File: src/rtl/decode_stage.sv
`default_nettype none
// ============================================================================
// Module      : decode_stage
// Description : Instruction decode with bypassed 32x32 register file,
//               immediate extension and load-use stall detection.
// Revision    : 1.0
// ============================================================================
module decode_stage (
    input  logic        clk,
    input  logic        rst_n,
    input  logic        enable,
    input  logic [31:0] ins_in,
    input  logic        ins_valid,
    input  logic        flush,
    input  logic        wb_en,
    input  logic [4:0]  wb_addr,
    input  logic [31:0] wb_data,
    output logic        stall_out,
    output logic        de_valid,
    output logic [6:0]  de_opcode,
    output logic [4:0]  de_dst,
    output logic [31:0] de_ra,
    output logic [31:0] de_rb,
    output logic [31:0] de_imm,
    output logic        de_we,
    output logic        de_is_load,
    output logic        de_is_store,
    output logic        de_is_branch,
    output logic        de_illegal
);

    localparam logic [6:0] c_OP_ADD  = 7'h00;
    localparam logic [6:0] c_OP_SUB  = 7'h01;
    localparam logic [6:0] c_OP_MUL  = 7'h02;
    localparam logic [6:0] c_OP_LDB  = 7'h10;
    localparam logic [6:0] c_OP_LDW  = 7'h11;
    localparam logic [6:0] c_OP_STB  = 7'h12;
    localparam logic [6:0] c_OP_STW  = 7'h13;
    localparam logic [6:0] c_OP_BEQ  = 7'h30;
    localparam logic [6:0] c_OP_JUMP = 7'h31;

    typedef struct packed {
        logic        valid;
        logic [6:0]  opcode;
        logic [4:0]  dst;
        logic [31:0] ra;
        logic [31:0] rb;
        logic [31:0] imm;
        logic        we;
        logic        is_load;
        logic        is_store;
        logic        is_branch;
        logic        illegal;
    } de_t;

    de_t         de_q, de_d;
    logic [31:0] rf_q [32];
    logic [31:0] rf_d [32];

    logic [6:0]  w_opcode;
    logic [4:0]  w_dst_f, w_src1, w_src2, w_idx2;
    logic        w_use1, w_use2;
    logic [4:0]  w_dst;
    logic [31:0] w_imm;
    logic        w_we, w_ld, w_st, w_br, w_ill;
    logic [31:0] w_rd1, w_rd2;
    logic        w_hazard;

    assign w_opcode = ins_in[31:25];
    assign w_dst_f  = ins_in[24:20];
    assign w_src1   = ins_in[19:15];
    assign w_src2   = ins_in[14:10];

    always_comb begin
        w_use1 = 1'b0;
        w_use2 = 1'b0;
        w_idx2 = w_src2;
        w_dst  = '0;
        w_imm  = '0;
        w_we   = 1'b0;
        w_ld   = 1'b0;
        w_st   = 1'b0;
        w_br   = 1'b0;
        w_ill  = 1'b0;
        case (w_opcode)
            c_OP_ADD, c_OP_SUB, c_OP_MUL: begin
                w_use1 = 1'b1;
                w_use2 = 1'b1;
                w_dst  = w_dst_f;
                w_imm  = {{22{ins_in[9]}}, ins_in[9:0]};
                w_we   = 1'b1;
            end
            c_OP_LDB, c_OP_LDW: begin
                w_use1 = 1'b1;
                w_dst  = w_dst_f;
                w_imm  = {{17{ins_in[14]}}, ins_in[14:0]};
                w_we   = 1'b1;
                w_ld   = 1'b1;
            end
            c_OP_STB, c_OP_STW: begin
                // Store data register lives in the destination field
                w_use1 = 1'b1;
                w_use2 = 1'b1;
                w_idx2 = w_dst_f;
                w_imm  = {{17{ins_in[14]}}, ins_in[14:0]};
                w_st   = 1'b1;
            end
            c_OP_BEQ: begin
                w_use1 = 1'b1;
                w_use2 = 1'b1;
                w_imm  = {{17{ins_in[24]}}, ins_in[24:20], ins_in[9:0]};
                w_br   = 1'b1;
            end
            c_OP_JUMP: begin
                w_imm  = {{17{ins_in[24]}}, ins_in[24:20], ins_in[9:0]};
                w_br   = 1'b1;
            end
            default: w_ill = 1'b1;
        endcase
    end

    always_comb begin
        w_rd1 = '0;
        w_rd2 = '0;
        if (w_use1 && (w_src1 != 5'd0)) begin
            w_rd1 = (wb_en && (wb_addr == w_src1)) ? wb_data : rf_q[w_src1];
        end
        if (w_use2 && (w_idx2 != 5'd0)) begin
            w_rd2 = (wb_en && (wb_addr == w_idx2)) ? wb_data : rf_q[w_idx2];
        end
    end

    assign w_hazard  = (w_use1 && (w_src1 == de_q.dst)) || (w_use2 && (w_idx2 == de_q.dst));
    assign stall_out = ins_valid & de_q.valid & de_q.is_load & (de_q.dst != 5'd0)
                     & w_hazard & ~flush;

    always_comb begin
        de_d = de_q;
        if (enable) begin
            de_d = '0;
            if (!flush && !stall_out && ins_valid) begin
                de_d.valid     = 1'b1;
                de_d.opcode    = w_opcode;
                de_d.dst       = w_dst;
                de_d.ra        = w_rd1;
                de_d.rb        = w_rd2;
                de_d.imm       = w_imm;
                de_d.we        = w_we;
                de_d.is_load   = w_ld;
                de_d.is_store  = w_st;
                de_d.is_branch = w_br;
                de_d.illegal   = w_ill;
            end
        end
    end

    // Register file writes are independent of the pipeline enable
    always_comb begin
        rf_d = rf_q;
        if (wb_en && (wb_addr != 5'd0)) begin
            rf_d[wb_addr] = wb_data;
        end
    end

    always_ff @(posedge clk or negedge rst_n) begin
        if (!rst_n) begin
            de_q <= '0;
            for (int i = 0; i < 32; i++) begin
                rf_q[i] <= '0;
            end
        end else begin
            de_q <= de_d;
            rf_q <= rf_d;
        end
    end

    assign de_valid     = de_q.valid;
    assign de_opcode    = de_q.opcode;
    assign de_dst       = de_q.dst;
    assign de_ra        = de_q.ra;
    assign de_rb        = de_q.rb;
    assign de_imm       = de_q.imm;
    assign de_we        = de_q.we;
    assign de_is_load   = de_q.is_load;
    assign de_is_store  = de_q.is_store;
    assign de_is_branch = de_q.is_branch;
    assign de_illegal   = de_q.illegal;

endmodule
`default_nettype wire
File: config.mk
export PLATFORM = ihp-sg13g2
export DESIGN_NAME = decode_stage
export DESIGN_NICKNAME = d
export VERILOG_FILES = /design/src/rtl/decode_stage.sv
export SDC_FILE = /design/constraint.sdc
export NUM_CORES = 2
export LEC_CHECK = 0
export ABC_AREA = 1
export BUFFER_PORTS_ARGS = -buffer_cell sg13g2_buf_4
export CORE_MARGIN = 30
export CORE_UTILIZATION = 45
export DETAILED_ROUTE_END_ITERATION = 6
export GPL_TIMING_DRIVEN = 0
export PLACE_DENSITY = 0.62
export SYNTH_ARGS = -nofsm -noshare
export SYNTH_HDL_FRONTEND = slang
export SYNTH_SLANG_ARGS = --single-unit
File: constraint.sdc
create_clock -name clk -period 2.6 [get_ports clk]
set_clock_uncertainty 0.1 [all_clocks]
set_input_delay 0.52 -clock clk [delete_from_list [all_inputs] [get_ports clk]]
set_output_delay 0.52 -clock clk [all_outputs]
set_load 0.05 [all_outputs]
# Word level (Yosys, flattened, before mapping)
# Cells that the tools add are included.
[op_classes] addsub=0 multipliers=0 n_div=0 n_lt_le_gt_ge=4 n_eq_ne=12 n_shift=0 n_mux=24 bitwise_logic=9 reduce_logical=27
[op_table] operator="$bwmux 1024" count=1
[op_table] operator="$bmux 32 s5" count=2
[op_table] operator="$mux 32" count=9
[op_table] operator="$demux 32 s5" count=1
[op_table] operator="$mux 114" count=1
[op_table] operator="$pmux 32 s3" count=1
[op_table] operator="$eq 7x5->1 const B" count=4
[op_table] operator="$eq 5x5->1" count=4
[op_table] operator="$reduce_bool 5->1" count=4
[op_table] operator="$ge 6x6->1 const B" count=3
[op_table] operator="$not 5->6" count=3
[op_table] operator="$eq 7x6->1 const B" count=2
[op_table] operator="$logic_and 1x1->1" count=10
[op_table] operator="$mux 5" count=2
[op_table] operator="$reduce_or 9->1" count=1
[op_table] operator="$reduce_or 8->1" count=1
[op_table] operator="$eq 7x1->1 const B" count=1
[op_table] operator="$eq 7x2->1 const B" count=1
[op_table] operator="$logic_not 7->1" count=1
[op_table] operator="$mux 1" count=7
[op_table] operator="$lt 6x1->1 const B" count=1
[op_table] operator="$reduce_or 2->1" count=3
[op_table] operator="$reduce_or 6->1" count=1
[op_table] operator="$and 1x1->1" count=5
[op_table] operator="6 further kinds" count=7
[totals] reg_bits=1138 latch_bits=0 ramBits=0 mem_bits_ro=0 inputBits=75 out_inout_bits=115 word_cells=119 memories=0

# Longest topological paths before layout
[logic_depth] word_depth=12 mapped_depth=23 depth_no_buf=17

# Worst setup path before layout
# OpenSTA, ideal clock, no wires.
[synth_timing] kind="input-to-output" startpoint="input ins_in[31]" endpoint="output stall_out" arrival_ns=1.645 required_time_ns=1.980 slack_ns=0.335 cell_stages=17 path_buffers=4 cell_sequence="nor2_1 > nand2_2 > nor2b_2 > buf_8 > nand2_2 > buf_8 > nand2_1 > nand2_2 > buf_8 > inv_2 > buf_8 > nor2_1 > nor2_1 > nand3_1 > nand2_1 > nand2_2 > inv_1"
[synth_via] elab_chain_cells=8 word_cells_on_any_way=20 cone_classes="eq/ne: 8; mux: 3; bitwise: 2; reduce/logical: 7"
[synth_lines] element="start: declaration" line_no="12" source="input logic [31:0] ins_in,"
[synth_lines] element="$eq 7x5->1" line_no="85" source="case (w_opcode)"
[synth_lines] element="$reduce_or 2->1"
[synth_lines] element="$mux 5" line_no="85"
[synth_lines] element="$eq 5x5->1" line_no="133" source="assign w_hazard = (w_use1 && (w_src1 == de_q.dst)) || (w_use2 && (w_idx2 == de_q.dst));"
[synth_lines] element="$logic_and 1x1->1" line_no="133"
[synth_lines] element="$logic_or 1x1->1 *" line_no="133"
[synth_lines] element="$and 1x1->1 * (2 in a row)" line_no="135" source="& w_hazard & ~flush;"
[synth_lines] element="end: declaration" line_no="18" source="output logic stall_out,"
# Every way passes the cells marked *; elsewhere a longest branch is shown, timed or not.

# Final worst setup path
[layout_timing] startpoint="input ins_in[17]" endpoint="register de_q (netlist bit de_ra[14])"
[layout_via] elab_chain_cells=9 word_cells_on_any_way=19 cone_classes="eq/ne: 2; mux: 6; bitwise: 3; reduce/logical: 8"
[layout_lines] element="parallel branches: the longest is 8 deep, another holds $bmux 32 s5"
[layout_lines] element="$mux 114 *" line_no="141" source="if (!flush && !stall_out && ins_valid) begin"
[layout_lines] element="end signal: assignment" line_no="167" source="de_q <= '0;"
[layout_lines] element="end signal: assignment" line_no="172" source="de_q <= de_d;"
[layout_lines] element="end: declaration" line_no="56" source="de_t de_q, de_d;"
# Every way passes the cells marked *. The select of a mux whose other input is x is not followed.
# A chain may end at the register's enable or synchronous reset.

==> qor.tcl <==
set qor(routed-wl-metal3_um) 245000
set qor(synth.mux.area_fraction_pct) 0
set qor(io_pins) 190
set qor(postRouteWirelength_um) 617000
set qor(p_comb_share_pct) 17.0
set qor(p_sw_w) 0.0136
set qor(maxSlewViolCount) 0
set qor(clock-sinks) 1089
set qor(clock_path_buffers) 4
set qor(timing.final.ws_setup_ps) -398
set qor(tapCellCount) 0
set qor(dieArea_um2) 324000
set qor(syn_area_per_cell_um2) 13.3
set qor(core_area_um2) 258000
set qor(instance_count_of_the_mapped_netlist) 8784
set qor(dominant_combinational_cell_family_by_area_after_synthesis) {simple AND/OR/NAND/NOR gates}
set qor(p_leak_nw) 8310
set qor(clock.fmax_mhz) 334
set qor(grt_pass1_vias) 71200
set qor(worstMarginPinSlew_ps) 693
set qor(internal_power_w) 0.0403
set qor(synth_seq_cells) 1089
set qor(startpoint_type) {input pin}
set qor(synth.cell_area_um2) 117000
set qor(power_frac_clock_pct) 31.2
set qor(synth-compound-area-share_pct) 17.7
set qor(synth_fp_nets) 8859
set qor(power.share.switching_pct) 25.3
set qor(clock_latency_ps) 460
set qor(post_drt_wl_per_cell_um) 61.0
set qor(worst-r2r-setup-slack_ps) 480
set qor(port_buffers) 144
set qor(timing.final.crit_share_pct) 115
set qor(cellPowerDensity_nw_per_um2) 393
set qor(cts_buffer_count) 186
set qor(cp.arrival_ps) 3210
set qor(synth-warning-count) 1
set qor(postCtsHoldBufs) 0
set qor(clk_root_buffer_cell) {sg13g2_buf_16}
set qor(antenna_found_initial) 22
set qor(h-tree-depth) 5
set qor(synth_top_cell_by_area) {sg13g2_dfrbpq_1}
set qor(detailed_router_iteration_count_before_antenna_repair) 7
set qor(avgViaCountPerCell) 8.02
set qor(track_usage_pct) 23.5
set qor(grt.overflow.total) 0
set qor(critPathCaptureType) {flop}
set qor(violations) {max-fanout violations, negative setup slack}
set qor(synth.yosys.seq_area_share_pct) 45.7
set qor(clk_pin_slew_ps) 20
set qor(layout.nets) 10200
set qor(drc) 0
set qor(fin_tns_setup_ps) -6360
set qor(std_cell_rows) 134
set qor(detail_route.iter0.violations) 13900
set qor(rsz0062_at_grt) {yes}
set qor(tritoncts) {built}
set qor(yosys.cell_types.count) 29
set qor(synthToLayoutAreaGrowth_pct) 17.5
set qor(drv_cap) 0
set qor(hold_class) {input pin to flop}
set qor(grt_start_max_net_pins) 17
set qor(run_status) {finished with violations}
set qor(post_layout_nonfiller_instances) 10100
set qor(sequentialPowerShare_pct) 51.7
set qor(crit_type) {input pin to flop}
set qor(place_congestion) 0.725
set qor(drive_above_1_share_pct) 10.5
set qor(post-route-min-period_ps) 3000
set qor(post-dp-hpwl_um) 512000
set qor(yosysTopAreaCellShare_pct) 45.7
set qor(dr_total_vias) 81100
set qor(metal4_length_um) 138000
set qor(metal2_length_um) 189000
set qor(fanout_violations) 4
set qor(crit_path_max_fanout) 8
set qor(fp.dieH_um) 569
set qor(synthSimpleGateAreaFrac_pct) 25.6
set qor(die_w_um) 569
set qor(n_fill_cell) 15000
set qor(timing.final.hold_violations) 0
set qor(grt_first_pass_wirelength_um) 782000
set qor(postRouteAntennaNets) 0
set qor(placedCellCount) 9876
set qor(floorplan.initialDensity_pct) 45.3
set qor(timing.final.setup_violations) 58
set qor(maxSlewHeadroom_pct) 72.4
set qor(synth-xor-area-share_pct) 0.112
set qor(peakVddDrop_v) 0.0232
set qor(yosys-top-cells-area) {sg13g2_dfrbpq_1 (46%), sg13g2_nand2_1 (15%), sg13g2_o21ai_1 (11%)}
set qor(worstPathRequired_ps) 2810
-- per-layer routing --
layer,vias up,track usage [%],part of all wire (%)
Metal5,-,4.09,7.4
Metal4,2631,13.1,22
Metal3,9528,35.6,40
Metal2,36800,42.5,31
Metal1,32100,-,-
-- cell families after synthesis --
logic type,Yosys count
compound gates,2209
xor+xnor,9
simple gates,3781
flops,1089
buf+inv,1696
-- cell usage in the layout, fill, tap and decap left out, types with 2 or more instances in the layout --
| master | count |
|---|---|
| sg13g2_buf_8 | 103 |
| sg13g2_buf_16 | 209 |
| sg13g2_nor2_1 | 116 |
| sg13g2_xor2_1 | 4 |
| sg13g2_nand4_1 | 17 |
| sg13g2_xnor2_1 | 5 |
| sg13g2_nor2b_1 | 16 |
| sg13g2_a221oi_1 | 5 |
| sg13g2_nand3_1 | 971 |
| sg13g2_buf_1 | 1237 |
| sg13g2_nand2_1 | 2292 |
| sg13g2_inv_1 | 833 |
| sg13g2_inv_2 | 4 |
| sg13g2_buf_4 | 311 |
| sg13g2_nor3_1 | 24 |
| sg13g2_buf_2 | 301 |
| sg13g2_nand2_2 | 58 |
| sg13g2_a21oi_1 | 542 |
| sg13g2_nand2b_1 | 213 |
| sg13g2_a21o_1 | 69 |
| sg13g2_a21oi_2 | 2 |
| sg13g2_antennanp | 13 |
| sg13g2_inv_4 | 3 |
| sg13g2_o21ai_1 | 1410 |
| sg13g2_dfrbpq_1 | 1089 |
| sg13g2_nor2_2 | 55 |
| sg13g2_a22oi_1 | 180 |
| sg13g2_nor2b_2 | 15 |
-- flip-flops by register name, indices dropped and copies added (netlist names) --
| name | flops |
|---|---|
| de_dst | 5 |
| de_illegal | 1 |
| de_imm | 15 |
| de_is_branch | 1 |
| de_is_load | 1 |
| de_is_store | 1 |
| de_opcode | 7 |
| de_ra | 32 |
| de_rb | 32 |
| de_valid | 1 |
| de_we | 1 |
| rf_q | 992 |
-- worst max-delay path, stage by stage --
cell,delay [ps]
sg13g2_buf_1,100
sg13g2_buf_4,190
sg13g2_buf_2,120
sg13g2_buf_2,180
sg13g2_buf_1,240
sg13g2_buf_1,350
sg13g2_nand2_1,120
sg13g2_a22oi_1,130
sg13g2_nand2_1,100
sg13g2_nand3_1,180
sg13g2_nand4_1,550
sg13g2_o21ai_1,220
sg13g2_a21o_1,150
sg13g2_o21ai_1,50
-- cell usage after synthesis (all sizes together) --
cell / instances
a21o: 70
a21oi: 544
a221oi: 5
a22oi: 180
and2: 1
buf: 857
dfrbpq: 1089
inv: 839
nand2: 2350
nand2b: 213
nand3: 971
nand4: 17
nor2: 171
nor2b: 31
nor3: 24
nor4: 2
o21ai: 1410
or2: 1
xnor2: 5
xor2: 4
-- through the flow --
stage	worst slack (ps)	hold slack (ps)	total power [W]	utilization (%)	instance area (um2)
after global routing	-49.0	40.7	0.0546	53.2	137000
after global placement	-6630	178	0.0363	46.1	119000
after CTS	-3.33	38.2	0.0529	52.9	136000
after floorplan	335	168	0.0321	-	117000
final	-398	165	0.0540	53.2	137000
after detailed placement	-2140	181	0.0363	48.8	126000
-- power groups by stage --
stage / sequential, W / combinational, W / clock, W
final: 0.0279 / 0.00920 / 0.0168
after CTS: 0.0278 / 0.00856 / 0.0165
after global placement: 0.0287 / 0.00764 / 0
after floorplan: 0.0275 / 0.00455 / 0
after global routing: 0.0280 / 0.00941 / 0.0172
after detailed placement: 0.0280 / 0.00836 / 0
-- path summary, 6_finish.rpt --
kind                                       start                  endpoint  cells after the start
setup / recovery                      ins_in[17]     de_ra[14]$_DFFE_PN0P_                     14
hold / removal                        ins_in[28]  de_opcode[3]$_DFFE_PN0P_                      3
setup reg to reg           rf_q[406]$_DFFE_PN0P_     de_ra[22]$_DFFE_PN0P_                      9
hold reg to reg            rf_q[770]$_DFFE_PN0P_     rf_q[770]$_DFFE_PN0P_                      2
max in group asynchronous                  rst_n     rf_q[739]$_DFFE_PN0P_                      7
min in group asynchronous                  rst_n     rf_q[505]$_DFFE_PN0P_                      4
-- repair_timing --
| action | CTS | global route |
|---|---|---|
| resized for setup | 464 | 139 |
| setup buffers | 8 | 10 |
| gates cloned | 0 | 0 |
| endpoints found under the setup margin | 89 | 50 |
| pin swaps | 49 | 42 |
-- area by class of cell --
class,instances,area (um2),share of cell area (%)
diodes,13,70.8,0.0516
plain buffers,855,8480,6.18
clock buffers,196,8890,6.48
clock inverters,1,5.44,0.00397
inverters,839,4590,3.35
multi-input cells,5999,51000,37.2
flip-flops and latches,1089,53300,38.9
repair buffers,1110,10800,7.85
(Power assumes the default switching activity.)
